===== config.mk =====
export PLATFORM = ihp-sg13g2
export DESIGN_NAME = uart_baud_gen
export DESIGN_NICKNAME = d
export VERILOG_FILES = /design/src/rtl/uart_pkg.sv /design/src/rtl/frac_tick_core.sv /design/src/rtl/uart_baud_gen.sv
export SDC_FILE = /design/constraint.sdc
export NUM_CORES = 1
export LEC_CHECK = 0
export BUFFER_PORTS_ARGS = -buffer_cell sg13g2_buf_2
export CORE_MARGIN = 20
export CORE_UTILIZATION = 30
export CTS_CLUSTER_DIAMETER = 200
export DETAILED_ROUTE_END_ITERATION = 10
export GPL_TIMING_DRIVEN = 0
export HOLD_SLACK_MARGIN = 0.1
export PLACE_DENSITY = 0.51
export SETUP_SLACK_MARGIN = 0.4
export SYNTH_ARGS = -nofsm -noshare
export SYNTH_HDL_FRONTEND = slang
export SYNTH_SLANG_ARGS = --single-unit

===== constraint.sdc =====
create_clock -name clock -period 2.75 [get_ports clock]
set_input_delay 0.275 -clock clock [delete_from_list [all_inputs] [get_ports clock]]
set_output_delay 0.275 -clock clock [all_outputs]
set_load 0.03 [all_outputs]

===== src/rtl/uart_pkg.sv =====
// Shared constants and helpers for the UART baud/oversample tick generator.
// default_div() gives the fixed-point reset divisor, FRAC_BITS fractional bits.
package uart_pkg;

    localparam int MIN_DIV        = 2;
    localparam int OVERSAMPLE_DEF = 16;

    // round(clk_hz * 2^frac_bits / (baud * os))
    function automatic longint unsigned default_div(
        input longint unsigned clk_hz,
        input longint unsigned baud,
        input longint unsigned os,
        input longint unsigned frac_bits
    );
        longint unsigned num;
        longint unsigned den;
        num = clk_hz << frac_bits;
        den = baud * os;
        return (num + (den >> 1)) / den;
    endfunction

endpackage


===== src/rtl/frac_tick_core.sv =====
// Fractional period counter: cnt counts 0..P-1 with P = int_i + extra, and
// facc accumulates frac_i once per period to spread the fractional clocks.
// Ports: clock_i/reset_ni (async active-low), en_i freezes state,
//   clr_i restarts the period, int_i (already clamped >= 2), frac_i,
//   wrap_o = this edge ends the period (gated by en_i, suppressed by clr_i).
module frac_tick_core
    import uart_pkg::*;
#(
    parameter int DIV_WIDTH = 16,
    parameter int FRAC_BITS = 4
) (
    input  logic                 clock_i,
    input  logic                 reset_ni,
    input  logic                 en_i,
    input  logic                 clr_i,
    input  logic [DIV_WIDTH-1:0] int_i,
    input  logic [FRAC_BITS-1:0] frac_i,
    output logic                 wrap_o
);

    logic [DIV_WIDTH-1:0] cnt_q, cnt_d;
    logic [FRAC_BITS-1:0] facc_q, facc_d;
    logic [FRAC_BITS:0]   fsum;
    logic                 extra;
    logic [DIV_WIDTH:0]   last;
    logic                 at_last;

    // extra is the carry this period's accumulation will produce, so the
    // long clock lands in the period that completes the fractional unit.
    assign fsum  = {1'b0, facc_q} + {1'b0, frac_i};
    assign extra = fsum[FRAC_BITS];
    assign last  = {1'b0, int_i} + {{DIV_WIDTH{1'b0}}, extra}
                 - (DIV_WIDTH+1)'(1);

    // >= rather than == keeps a freshly shortened divisor from running away.
    assign at_last = ({1'b0, cnt_q} >= last);
    assign wrap_o  = en_i & ~clr_i & at_last;

    always_comb begin
        cnt_d  = cnt_q;
        facc_d = facc_q;
        if (clr_i) begin
            cnt_d  = '0;
            facc_d = '0;
        end else if (en_i) begin
            if (at_last) begin
                cnt_d  = '0;
                facc_d = fsum[FRAC_BITS-1:0];
            end else begin
                cnt_d = cnt_q + DIV_WIDTH'(1);
            end
        end
    end

    always_ff @(posedge clock_i or negedge reset_ni) begin
        if (!reset_ni) begin
            cnt_q  <= '0;
            facc_q <= '0;
        end else begin
            cnt_q  <= cnt_d;
            facc_q <= facc_d;
        end
    end

endmodule


===== src/rtl/uart_baud_gen.sv =====
// Programmable UART oversample tick generator with fractional divisor,
// glitch-free divisor reload at bit boundaries and start-bit phase resync.
// Ports: clock, reset_n (async active-low), enable, resync,
//   div_int/div_frac/div_load (divisor load), div_pending,
//   os_tick, os_phase, mid_tick, bit_tick.
module uart_baud_gen
    import uart_pkg::*;
#(
    parameter int CLK_HZ     = 50_000_000,
    parameter int BAUD       = 115200,
    parameter int OVERSAMPLE = OVERSAMPLE_DEF,
    parameter int DIV_WIDTH  = 16,
    parameter int FRAC_BITS  = 4,
    localparam int PW        = $clog2(OVERSAMPLE)
) (
    input  logic                 clock,
    input  logic                 reset_n,
    input  logic                 enable,
    input  logic                 resync,
    input  logic [DIV_WIDTH-1:0] div_int,
    input  logic [FRAC_BITS-1:0] div_frac,
    input  logic                 div_load,
    output logic                 div_pending,
    output logic                 os_tick,
    output logic [PW-1:0]        os_phase,
    output logic                 mid_tick,
    output logic                 bit_tick
);

    localparam longint unsigned RST_DIV =
        default_div(64'(CLK_HZ), 64'(BAUD), 64'(OVERSAMPLE), 64'(FRAC_BITS));
    localparam logic [DIV_WIDTH-1:0] RST_INT  = DIV_WIDTH'(RST_DIV >> FRAC_BITS);
    localparam logic [FRAC_BITS-1:0] RST_FRAC = FRAC_BITS'(RST_DIV);
    localparam logic [DIV_WIDTH-1:0] MIN_D    = DIV_WIDTH'(MIN_DIV);
    localparam logic [PW-1:0]        MID_PH   = PW'(OVERSAMPLE/2 - 1);
    localparam logic [PW-1:0]        LAST_PH  = PW'(OVERSAMPLE - 1);

    logic [DIV_WIDTH-1:0] act_int_q, act_int_d;
    logic [FRAC_BITS-1:0] act_frac_q, act_frac_d;
    logic [DIV_WIDTH-1:0] sh_int_q, sh_int_d;
    logic [FRAC_BITS-1:0] sh_frac_q, sh_frac_d;
    logic                 pend_q, pend_d;
    logic                 tick_q;
    logic [PW-1:0]        phase_q, phase_d;
    logic [PW-1:0]        nxt_q, nxt_d;
    logic [DIV_WIDTH-1:0] eff_int;
    logic                 wrap;

    assign eff_int = (act_int_q < MIN_D) ? MIN_D : act_int_q;

    frac_tick_core #(
        .DIV_WIDTH (DIV_WIDTH),
        .FRAC_BITS (FRAC_BITS)
    ) u_core (
        .clock_i  (clock),
        .reset_ni (reset_n),
        .en_i     (enable),
        .clr_i    (resync),
        .int_i    (eff_int),
        .frac_i   (act_frac_q),
        .wrap_o   (wrap)
    );

    assign os_tick     = tick_q & enable;
    assign mid_tick    = os_tick & (phase_q == MID_PH);
    assign bit_tick    = os_tick & (phase_q == LAST_PH);
    assign os_phase    = phase_q;
    assign div_pending = pend_q;

    always_comb begin
        act_int_d  = act_int_q;
        act_frac_d = act_frac_q;
        sh_int_d   = sh_int_q;
        sh_frac_d  = sh_frac_q;
        pend_d     = pend_q;
        phase_d    = phase_q;
        nxt_d      = nxt_q;

        // nxt_q is the phase the next tick will carry, so the first tick
        // after reset or resync reports phase 0.
        if (resync) begin
            phase_d = '0;
            nxt_d   = '0;
        end else if (wrap) begin
            phase_d = nxt_q;
            nxt_d   = nxt_q + PW'(1);
        end

        if (resync) begin
            pend_d = 1'b0;
            if (div_load) begin
                act_int_d  = div_int;
                act_frac_d = div_frac;
                sh_int_d   = div_int;
                sh_frac_d  = div_frac;
            end else if (pend_q) begin
                act_int_d  = sh_int_q;
                act_frac_d = sh_frac_q;
            end
        end else begin
            if (pend_q && (bit_tick || !enable)) begin
                act_int_d  = sh_int_q;
                act_frac_d = sh_frac_q;
                pend_d     = 1'b0;
            end
            if (div_load) begin
                sh_int_d  = div_int;
                sh_frac_d = div_frac;
                pend_d    = 1'b1;
            end
        end
    end

    always_ff @(posedge clock or negedge reset_n) begin
        if (!reset_n) begin
            act_int_q  <= RST_INT;
            act_frac_q <= RST_FRAC;
            sh_int_q   <= RST_INT;
            sh_frac_q  <= RST_FRAC;
            pend_q     <= 1'b0;
            tick_q     <= 1'b0;
            phase_q    <= '0;
            nxt_q      <= '0;
        end else begin
            act_int_q  <= act_int_d;
            act_frac_q <= act_frac_d;
            sh_int_q   <= sh_int_d;
            sh_frac_q  <= sh_frac_d;
            pend_q     <= pend_d;
            tick_q     <= wrap;
            phase_q    <= phase_d;
            nxt_q      <= nxt_d;
        end
    end

endmodule


==> results of run 1 <==
-- stage by stage --
step | power (uW) | util | worst slack (ns)
3_3_place_gp | 1880 | 0.318 | 0.534
6_report | 3180 | 0.378 | 0.430
5_1_grt | 3290 | 0.378 | 0.303
2_1_floorplan | 1790 | - | 0.804
3_5_place_dp | 1900 | 0.327 | 0.146
4_1_cts | 3170 | 0.362 | 0.401
-- cells by family (layout without fill, tap and decap cells) --
group / after synthesis / in the layout / share of synthesized area
buf+inv: 69 / 180 / 0.0886
flops: 70 / 70 / 0.434
simple gates: 187 / 187 / 0.215
xor+xnor: 11 / 11 / 0.0202
mux: 35 / 35 / 0.0806
compound gates: 130 / 130 / 0.162
-- cell type report --
class | count | area, sq um | area share
flip-flops and latches | 70 | 3430 | 0.353
plain buffers | 42 | 557 | 0.0574
inverters | 27 | 152 | 0.0157
clock inverters | 10 | 54.4 | 0.00561
repair buffers | 84 | 905 | 0.0933
multi-input cells | 363 | 3860 | 0.397
clock buffers | 17 | 749 | 0.0772
-- repair_timing --
action | CTS | global route
endpoints found under the hold margin | 0 | 5
endpoints found under the setup margin | 20 | 23
setup buffers | 7 | 11
resized for setup | 9 | 28
pin swaps | 6 | 28
hold buffers | 0 | 5
-- power by group through the flow --
stage	logic (uW)	clock network, uW	registers, uW
final	400	1260	1530
after floorplan	265	0	1530
after detailed placement	365	0	1540
after global routing	443	1310	1540
after CTS	372	1270	1530
after global placement	346	0	1540
-- registers in the layout, summed over array words and instances (netlist names), 4 cells and up --
name	flops
act_frac_q	4
act_int_q	16
u_core.facc_q	4
sh_int_q	16
os_phase	4
sh_frac_q	4
nxt_q	4
u_core.cnt_q	16
-- layout by cell type, fill, tap and decap left out, types with 21 or more instances in the layout --
| cell type | n |
|---|---|
| nor2_1 | 34 |
| a21oi_1 | 59 |
| buf_16 | 21 |
| o21ai_1 | 46 |
| dfrbpq_1 | 70 |
| nand2_1 | 42 |
| inv_1 | 34 |
| buf_1 | 55 |
| mux2_1 | 34 |
| buf_2 | 39 |
-- synthesized netlist by cell type, types with 4 or more instances --
cell type,number,area share
dfrbpq_1,70,0.43
buf_4,11,0.020
and2_1,15,0.017
xnor2_1,8,0.015
a21o_1,4,0.0064
nand2_1,42,0.039
buf_1,17,0.016
nor4_1,7,0.0096
a21oi_1,63,0.072
buf_2,6,0.0069
nand4_1,10,0.014
nor2b_1,17,0.020
and4_1,4,0.0073
mux2_1,34,0.078
or3_1,7,0.011
nand3_1,16,0.018
nor3_1,9,0.010
buf_8,7,0.021
inv_1,24,0.017
nand2b_1,7,0.0080
o21ai_1,46,0.053
nor2_1,35,0.032
nand3b_1,5,0.0080
a221oi_1,13,0.024
-- worst min-delay path by stage --
stage | endpoint | slack [ns] | from | depth (start not counted)
floorplan | sh_frac_q[1] | 0.28 | sh_frac_q[1] | 2
global placement | sh_int_q[4] | 0.30 | sh_int_q[4] | 2
detailed placement | sh_int_q[3] | 0.29 | sh_int_q[3] | 2
CTS | sh_int_q[1] | 0.10 | div_int[1] | 2
global route | sh_frac_q[2] | 0.14 | div_frac[2] | 2
finish | sh_frac_q[2] | 0.17 | div_frac[2] | 2
-- routing by layer --
layer | up-vias | GRT usage | part of all wire
Metal5 | - | 0 | 0.00090
Metal1 | 2018 | - | -
Metal4 | 4 | 0 | 0.018
Metal2 | 1734 | 0.129 | 0.54
Metal3 | 58 | 0.0830 | 0.44
==> out/qor.yml, run 1 <==
outcome: "finished, violations left"
violations: "fanout limit"
dr.pass1.iters: 4
switching_share: 0.198
cts_buffers: 17
die_h_microns: 202
nets: 630
path_cells: "buf_4, buf_8, or3_1, buf_8, nand3b_1, buf_1, o21ai_1, nor3_2, a221oi_1, nor2_2, a21oi_2, nor2_2, a221oi_1, buf_4, buf_8, buf_16, a21oi_2, o21ai_1"
path_max_fanout: 8
grt_max_degree: 17
synth_area_sq_um: 7900
nWellTaps: 0
grt_overflow: 0
timing.slew.headroom: 0.900
clock_path_buffers: 2
clock_latency_ns: 0.31
vias: 3814
route.metal4.wl_microns: 288
crit_buf_inv: 7
setup.worst_path.start: "act_int_q[12]"
core_area_sq_um: 25700
start_kind: "flip-flop"
power.leakage_uw: 1.06
dieWidth_microns: 202
antenna_found_initial: 0
gp_congestion: 0.495
fmax_mhz: 431
r2r-start: "act_int_q[12]"
dp_hpwl_mm: 12.1
required_ns: 2.91
p_switching_uw: 631
min_period_ns: 2.32
rr_endpoint: "u_core.cnt_q[8]"
reg2reg_slack_ns: 0.43
boundaryPins: 33
power_density_nw_per_um2: 328
pwr-share-comb: 0.126
path_class: "flip-flop to flip-flop"
clkPwrFrac: 0.394
syn_to_final_growth_pct: 22.8
synth_nets: 527
endpoint: "u_core.cnt_q[8]"
timing.final.max_slew_violations: 0
cts_tree: "built"
max_slew.worst_pin.slew_ns: 0.252
cts-root-buf: "buf_8"
totalWireLength_mm: 15.6
dpl-instance-area_sq_um: 8400
fin_cells: 613
hold_slack_ns: 0.172
ys_seq_elements: 70
fin_crit_sh: 0.844
cts-htree-levels: 4
antenna_left: 0
viasPerCell: 6.22
skew_ns: 0.0174
drtIter0Drc: 127
finalHoldViolations: 0
grt_pass1_vias: 3954
r2r_cells: 18
cpMaxStageDelayCell: "dfrbpq_1"
cpMostUsedCell: "buf_8"
finalSetupTns_ns: 0
die_area_sq_um: 40900
antennaDiodeCount: 0
critPathTopFamily: "compound AO/OA/AOI/OAI gates"
wl_metal3_mm: 6.85
rsz0062_at_grt: "yes"
track_usage: 0.0518
synth_cells: 502
post_drt_wl_per_cell_microns: 25.4
avgSynthCellArea_sq_um: 15.7
setup_viol: 0
nFillCells: 1644
ys_seq_area_frac: 0.434
worstHoldPathType: "primary input to flip-flop"
dp_cells: 563
row_count: 42
max_cap_violations: 0
metal2_length_mm: 8.42
critPathArrivalTime_ns: 2.48
clock-sinks: 70
critPathMaxStageDelay_ns: 0.17
initial_core_util: 0.308
grt_first_pass_wirelength_mm: 24.7
yosys_warnings: 1
synth_ff_type: "dfrbpq_1"
ir_worst_vdd_mv: 12.7
path_clk_slew_ns: 0.03
drc: 0
port_buffers: 29
internal_power_uw: 2550
fanout_violations: 1
drive_above_1_share: 0.179
crit_path_end_kind: "flip-flop"
path_depth: 18
seqPwrFrac: 0.480
final_area_sq_um: 9700
ys_types: 39
Power figures use the tool's default switching activity.
==> inputs of run 2 (changes only) <==
==> constraint.sdc (replaced) <==
create_clock -name clock -period 2.2 [get_ports clock]
set_input_delay 0.22 -clock clock [delete_from_list [all_inputs] [get_ports clock]]
set_output_delay 0.22 -clock clock [all_outputs]
set_load 0.03 [all_outputs]
==> out/qor.yml, run 2 (synthesis results as in run 1) <==
outcome: "finished, violations left"
violations: "fanout limit, setup timing"
dp_hpwl_mm: 12.4
timing.slew.headroom: 0.897
cpMaxStageDelayCell: "dfrbpq_1"
nFillCells: 1616
cts-root-buf: "buf_8"
die_area_sq_um: 40900
critPathMaxStageDelay_ns: 0.17
reg2reg_slack_ns: -0.09
max_slew.worst_pin.slew_ns: 0.257
finalPower_uw: 4000
antenna_found_initial: 0
r2r-start: "act_int_q[12]"
dpl-instance-area_sq_um: 8400
r2r_cells: 18
start_kind: "flip-flop"
dieWidth_microns: 202
dr.pass1.iters: 4
row_count: 42
path_cells: "buf_4, buf_8, or3_1, buf_8, nand3b_1, o21ai_1, buf_4, nor2_2, a221oi_1, a21oi_1, a21o_1, or2_2, a221oi_1, buf_4, buf_8, buf_16, nand4_1, o21ai_1"
post_drt_wl_per_cell_microns: 26.4
fanout_violations: 1
rr_endpoint: "u_core.cnt_q[13]"
path_clk_slew_ns: 0.03
fin_cells: 610
largestRegisters: "act_int_q x16, sh_int_q x16, u_core.cnt_q x16"
initial_core_util: 0.308
layout_common_cells: "dfrbpq_1, a21oi_1, buf_1"
syn_to_final_growth_pct: 23.6
track_usage: 0.0534
grt_max_degree: 17
setup_viol: 23
drive_above_1_share: 0.193
drc: 0
multi_input_area_sq_um: 3880
die_h_microns: 202
power.leakage_uw: 1.06
grt_pass1_vias: 4037
totalWireLength_mm: 16.1
final_common_cell: "dfrbpq_1"
ir_worst_vdd_mv: 9.15
dp_cells: 563
drtIter0Drc: 164
fin_ws_ns: -0.0901
gp_congestion: 0.494
finalHoldViolations: 0
nets: 627
required_ns: 2.35
min_period_ns: 2.29
clock-sinks: 70
port_buffers: 29
grt_first_pass_wirelength_mm: 25.7
vias: 3875
crit_buf_inv: 7
skew_ns: 0.00622
critPathTopFamily: "compound AO/OA/AOI/OAI gates"
timing.final.max_slew_violations: 0
ff_latch_area_sq_um: 3430
hp-start: "div_int[8]"
worstHoldPathType: "primary input to flip-flop"
power_density_nw_per_um2: 409
path_class: "flip-flop to flip-flop"
antenna_left: 0
path_max_fanout: 8
cts-htree-levels: 4
antennaDiodeCount: 0
final_area_sq_um: 9770
critPathArrivalTime_ns: 2.44
post-route-util: 0.380
clock_path_buffers: 2
fin_crit_sh: 1.04
crit_path_end_kind: "flip-flop"
max_cap_violations: 0
cts_tree: "built"
boundaryPins: 33
hold_path_end: "sh_int_q[8]"
core_area_sq_um: 25700
hold_depth: 2
nWellTaps: 0
rsz0062_at_grt: "yes"
clock_latency_ns: 0.29
cts_buffers: 17
grt_overflow: 0
viasPerCell: 6.35
fmax_mhz: 437
[run 2: cell types whose count changed in the layout (fill, tap and decap cells not counted), sizes merged]
cell | before | now
buf | 138 | 135
[run 2: where the power goes]
group	internal, uW	switching, uW	total (uW)
clock network	1100	466	1570
logic	246	272	517
registers	1850	62.0	1910
total	3190	800	4000
[run 2: area by class of cell]
class                      instances  area share
multi-input combinational        363       0.397
clock buffer                      17      0.0767
clock inverter                    10     0.00557
timing repair buffer              81      0.0970
inverter                          27      0.0156
sequential                        70       0.351
buffer                            42      0.0570
[run 2: worst reg2reg max path: cells and delay by family, from the launching register on]
kind                   cells  stage delay [ns]
AOI/OAI and AO/OA          6             0.75
buffers and inverters      7             0.66
DFF                        1             0.17
and+or+nand+nor            5             0.56
[run 2: worst max path at each step]
stage | to | cells past startpoint | slack (ns) | from
2_1_floorplan | nxt_q[2] | 15 | 0.29 | act_int_q[13]
3_3_place_gp | u_core.cnt_q[13] | 16 | -0.008 | act_int_q[13]
3_5_place_dp | u_core.cnt_q[8] | 16 | -0.44 | u_core.facc_q[0]
4_1_cts | u_core.cnt_q[13] | 18 | -0.06 | act_int_q[12]
5_1_grt | u_core.cnt_q[13] | 19 | -0.20 | act_int_q[12]
6_report | u_core.cnt_q[13] | 18 | -0.09 | act_int_q[12]
[run 2: timing repair]
action / in CTS / in global routing
hold buffers: 5 / 0
setup buffers: 12 / 3
gates resized for setup: 33 / 15
setup endpoints to repair: 29 / 34
endpoints found under the hold margin: 5 / 0
pin swaps: 22 / 14
[run 2: through the flow]
step / hold slack (ns) / setup TNS, ns / setup WS, ns
final: 0.128 / -1.04 / -0.0901
after global routing: 0.109 / -3.98 / -0.199
after CTS: 0.112 / -0.635 / -0.0647
after detailed placement: 0.293 / -9.47 / -0.441
after global placement: 0.295 / -0.00834 / -0.00834
after floorplan: 0.281 / 0 / 0.286
[run 2: metal layers]
| layer | vias up | part of all wire | track usage | wire length [microns] |
|---|---|---|---|---|
| Metal5 | - | 0 | 0 | 0 |
| Metal4 | 0 | 0.017 | 0 | 277 |
| Metal3 | 72 | 0.44 | 0.0844 | 7080 |
| Metal2 | 1786 | 0.54 | 0.135 | 8770 |
| Metal1 | 2017 | - | - | - |
==> inputs of run 3 (changes only) <==
--- a/config.mk
+++ b/config.mk
@@ -5,6 +5,7 @@
 export SDC_FILE = /design/constraint.sdc
 export NUM_CORES = 1
 export LEC_CHECK = 0
+export ABC_AREA = 1
 export BUFFER_PORTS_ARGS = -buffer_cell sg13g2_buf_2
 export CORE_MARGIN = 20
 export CORE_UTILIZATION = 30
==> out/qor.yml, run 3 <==
outcome: "finished, violations left"
violations: "fanout limit, setup timing"
avgSynthCellArea_sq_um: 13.6
synth_ff_type: "dfrbpq_1"
post_drt_wl_per_cell_microns: 20.8
row_count: 40
setup_viol: 28
boundaryPins: 33
hold_path_end: "sh_int_q[5]"
synth_area_sq_um: 7140
die_h_microns: 194
cts_buffers: 17
reg2reg_slack_ns: -0.20
netlist.area_leader.share: 0.480
final_area_sq_um: 9410
yosys_warnings: 1
start_kind: "flip-flop"
critPathArrivalTime_ns: 2.59
grt_pass1_vias: 3674
grt_overflow: 0
skew_ns: 0.0143
max_slew.worst_pin.slew_ns: 0.281
largestRegisters: "act_int_q x16, sh_int_q x16, u_core.cnt_q x16"
dr.pass1.iters: 4
clock-sinks: 70
min_period_ns: 2.40
drtIter0Drc: 142
power.leakage_uw: 0.919
path_max_fanout: 8
totalWireLength_mm: 14.1
clock_path_buffers: 2
fmax_mhz: 417
hp-start: "div_int[5]"
cts-root-buf: "buf_8"
grt_first_pass_wirelength_mm: 22.5
r2r_cells: 27
syn_to_final_growth_pct: 31.8
path_clk_slew_ns: 0.03
ys_seq_area_frac: 0.480
grt_max_degree: 17
worstHoldPathType: "primary input to flip-flop"
fin_ws_ns: -0.198
synth.most_common_cell: "nand2_1"
nets: 696
layout_common_cells: "nand2_1, buf_1, inv_1"
path_class: "flip-flop to flip-flop"
antennaDiodeCount: 0
dieWidth_microns: 194
setup.worst_path.start: "act_int_q[3]"
antenna_found_initial: 0
port_buffers: 31
core_area_sq_um: 23300
ir_worst_vdd_mv: 35.5
pre_cts_slack_ns: -0.596
drive_above_1_share: 0.174
rr_endpoint: "nxt_q[1]"
antenna_left: 0
hold_depth: 3
finalHoldViolations: 0
power_density_nw_per_um2: 408
vias: 3632
r2r-start: "act_int_q[3]"
max_cap_violations: 0
cts-htree-levels: 4
fanout_violations: 1
initial_core_util: 0.307
track_usage: 0.0526
clock_latency_ns: 0.30
nWellTaps: 0
timing.slew.headroom: 0.888
synth_top_area_cell: "dfrbpq_1"
final_common_cell: "nand2_1"
gp_congestion: 0.492
synth_cells: 524
viasPerCell: 5.35
synthTopCellsByCount: "nand2_1, dfrbpq_1, inv_1"
cts_tree: "built"
required_ns: 2.39
die_area_sq_um: 37700
rsz0062_at_grt: "yes"
dp_hpwl_mm: 10.2
ys_types: 27
hold_slack_ns: 0.118
drc: 0
crit_path_end_kind: "flip-flop"
synth_area_leaders: "dfrbpq_1, nand2_1, nor2_1"
ys_seq_elements: 70
fin_crit_sh: 1.09
finalPower_uw: 3840
dpl-instance-area_sq_um: 7670
timing.final.max_slew_violations: 0
synth_nets: 549
## run 3: cell types whose count changed after synthesis, moves of 8 or more
cell / previous run / this run
nand2_1: 42 / 127
inv_1: 24 / 67
mux2_1: 34 / 0
nor2_1: 35 / 62
a21oi_1: 63 / 37
and2_1: 15 / 2
nor2b_1: 17 / 4
nand2_2: 1 / 13
a221oi_1: 13 / 3
buf_4: 11 / 2
nand3_1: 16 / 25
o21ai_1: 46 / 38
## run 3: how the worst max path moves through the flow
stage	end	depth (start not counted)
final	nxt_q[1]	27
after global routing	u_core.cnt_q[13]	35
after CTS	nxt_q[1]	24
after detailed placement	u_core.facc_q[2]	23
after global placement	u_core.facc_q[1]	22
after floorplan	os_phase[3]	22
## run 3: stage by stage
| step | std cells | util | TNS [ns] |
|---|---|---|---|
| global route | 679 | 0.404 | -11.16 |
| finish | 679 | 0.404 | -4.76 |
| global placement | 555 | 0.320 | -7.25 |
| floorplan | 524 | - | 0 |
| CTS | 663 | 0.394 | -2.49 |
| detailed placement | 586 | 0.329 | -11.98 |
## run 3: cell type report
type	count	area (sq um)
Fill cell	1512	13900
Inverter	70	394
Clock buffer	17	749
Clock inverter	10	54.4
Buffer	21	194
Sequential cell	70	3440
Multi-Input combinational cell	363	3240
Timing Repair Buffer	128	1340
## run 3: power breakdown
part / switching [uW] / internal (uW) / total, uW
Clock: 467 / 1100 / 1570
Combinational: 231 / 167 / 398
Sequential: 38.9 / 1840 / 1880
## run 3: layer usage
metal / vias to the layer above / global-route usage / routed length, microns
Metal1: 2032 / - / -
Metal4: 0 / 0 / 200
Metal5: - / 0 / 0
Metal2: 1560 / 0.134 / 7960
Metal3: 40 / 0.0824 / 5980
## run 3: logic make-up after synthesis
logic type / Yosys count / synth area share
AND/OR/NAND/NOR: 265 / 0.299
XOR/XNOR: 15 / 0.0305
buffers and inverters: 91 / 0.0805
AO/OA/AOI/OAI: 83 / 0.110
flip-flops: 70 / 0.480
## run 3: critical path, stage by stage (launching register included)
cell and delay (ns):
dfrbpq_1 0.18, inv_2 0.03, nor2_2 0.05, nand3_1 0.11
buf_1 0.09, buf_1 0.06, buf_1 0.06, buf_1 0.06
buf_1 0.06, buf_1 0.06, buf_1 0.07, nor2_2 0.08
inv_2 0.05, nor3_2 0.09, nand2_2 0.07, nor2_2 0.06
buf_1 0.08, xnor2_1 0.14, xnor2_1 0.13, nor3_2 0.12
nand2_2 0.07, nand2_2 0.04, nand3_1 0.13, buf_4 0.13
buf_8 0.08, buf_16 0.07, nand3_1 0.04, nand2_2 0.04
## run 3: repair_timing
item	4_1_cts	5_1_grt
setup buffers	31	16
endpoints found under the setup margin	29	29
resized for setup	34	15
pin swaps	15	17
hold buffers	19	0
hold endpoints to repair	19	0
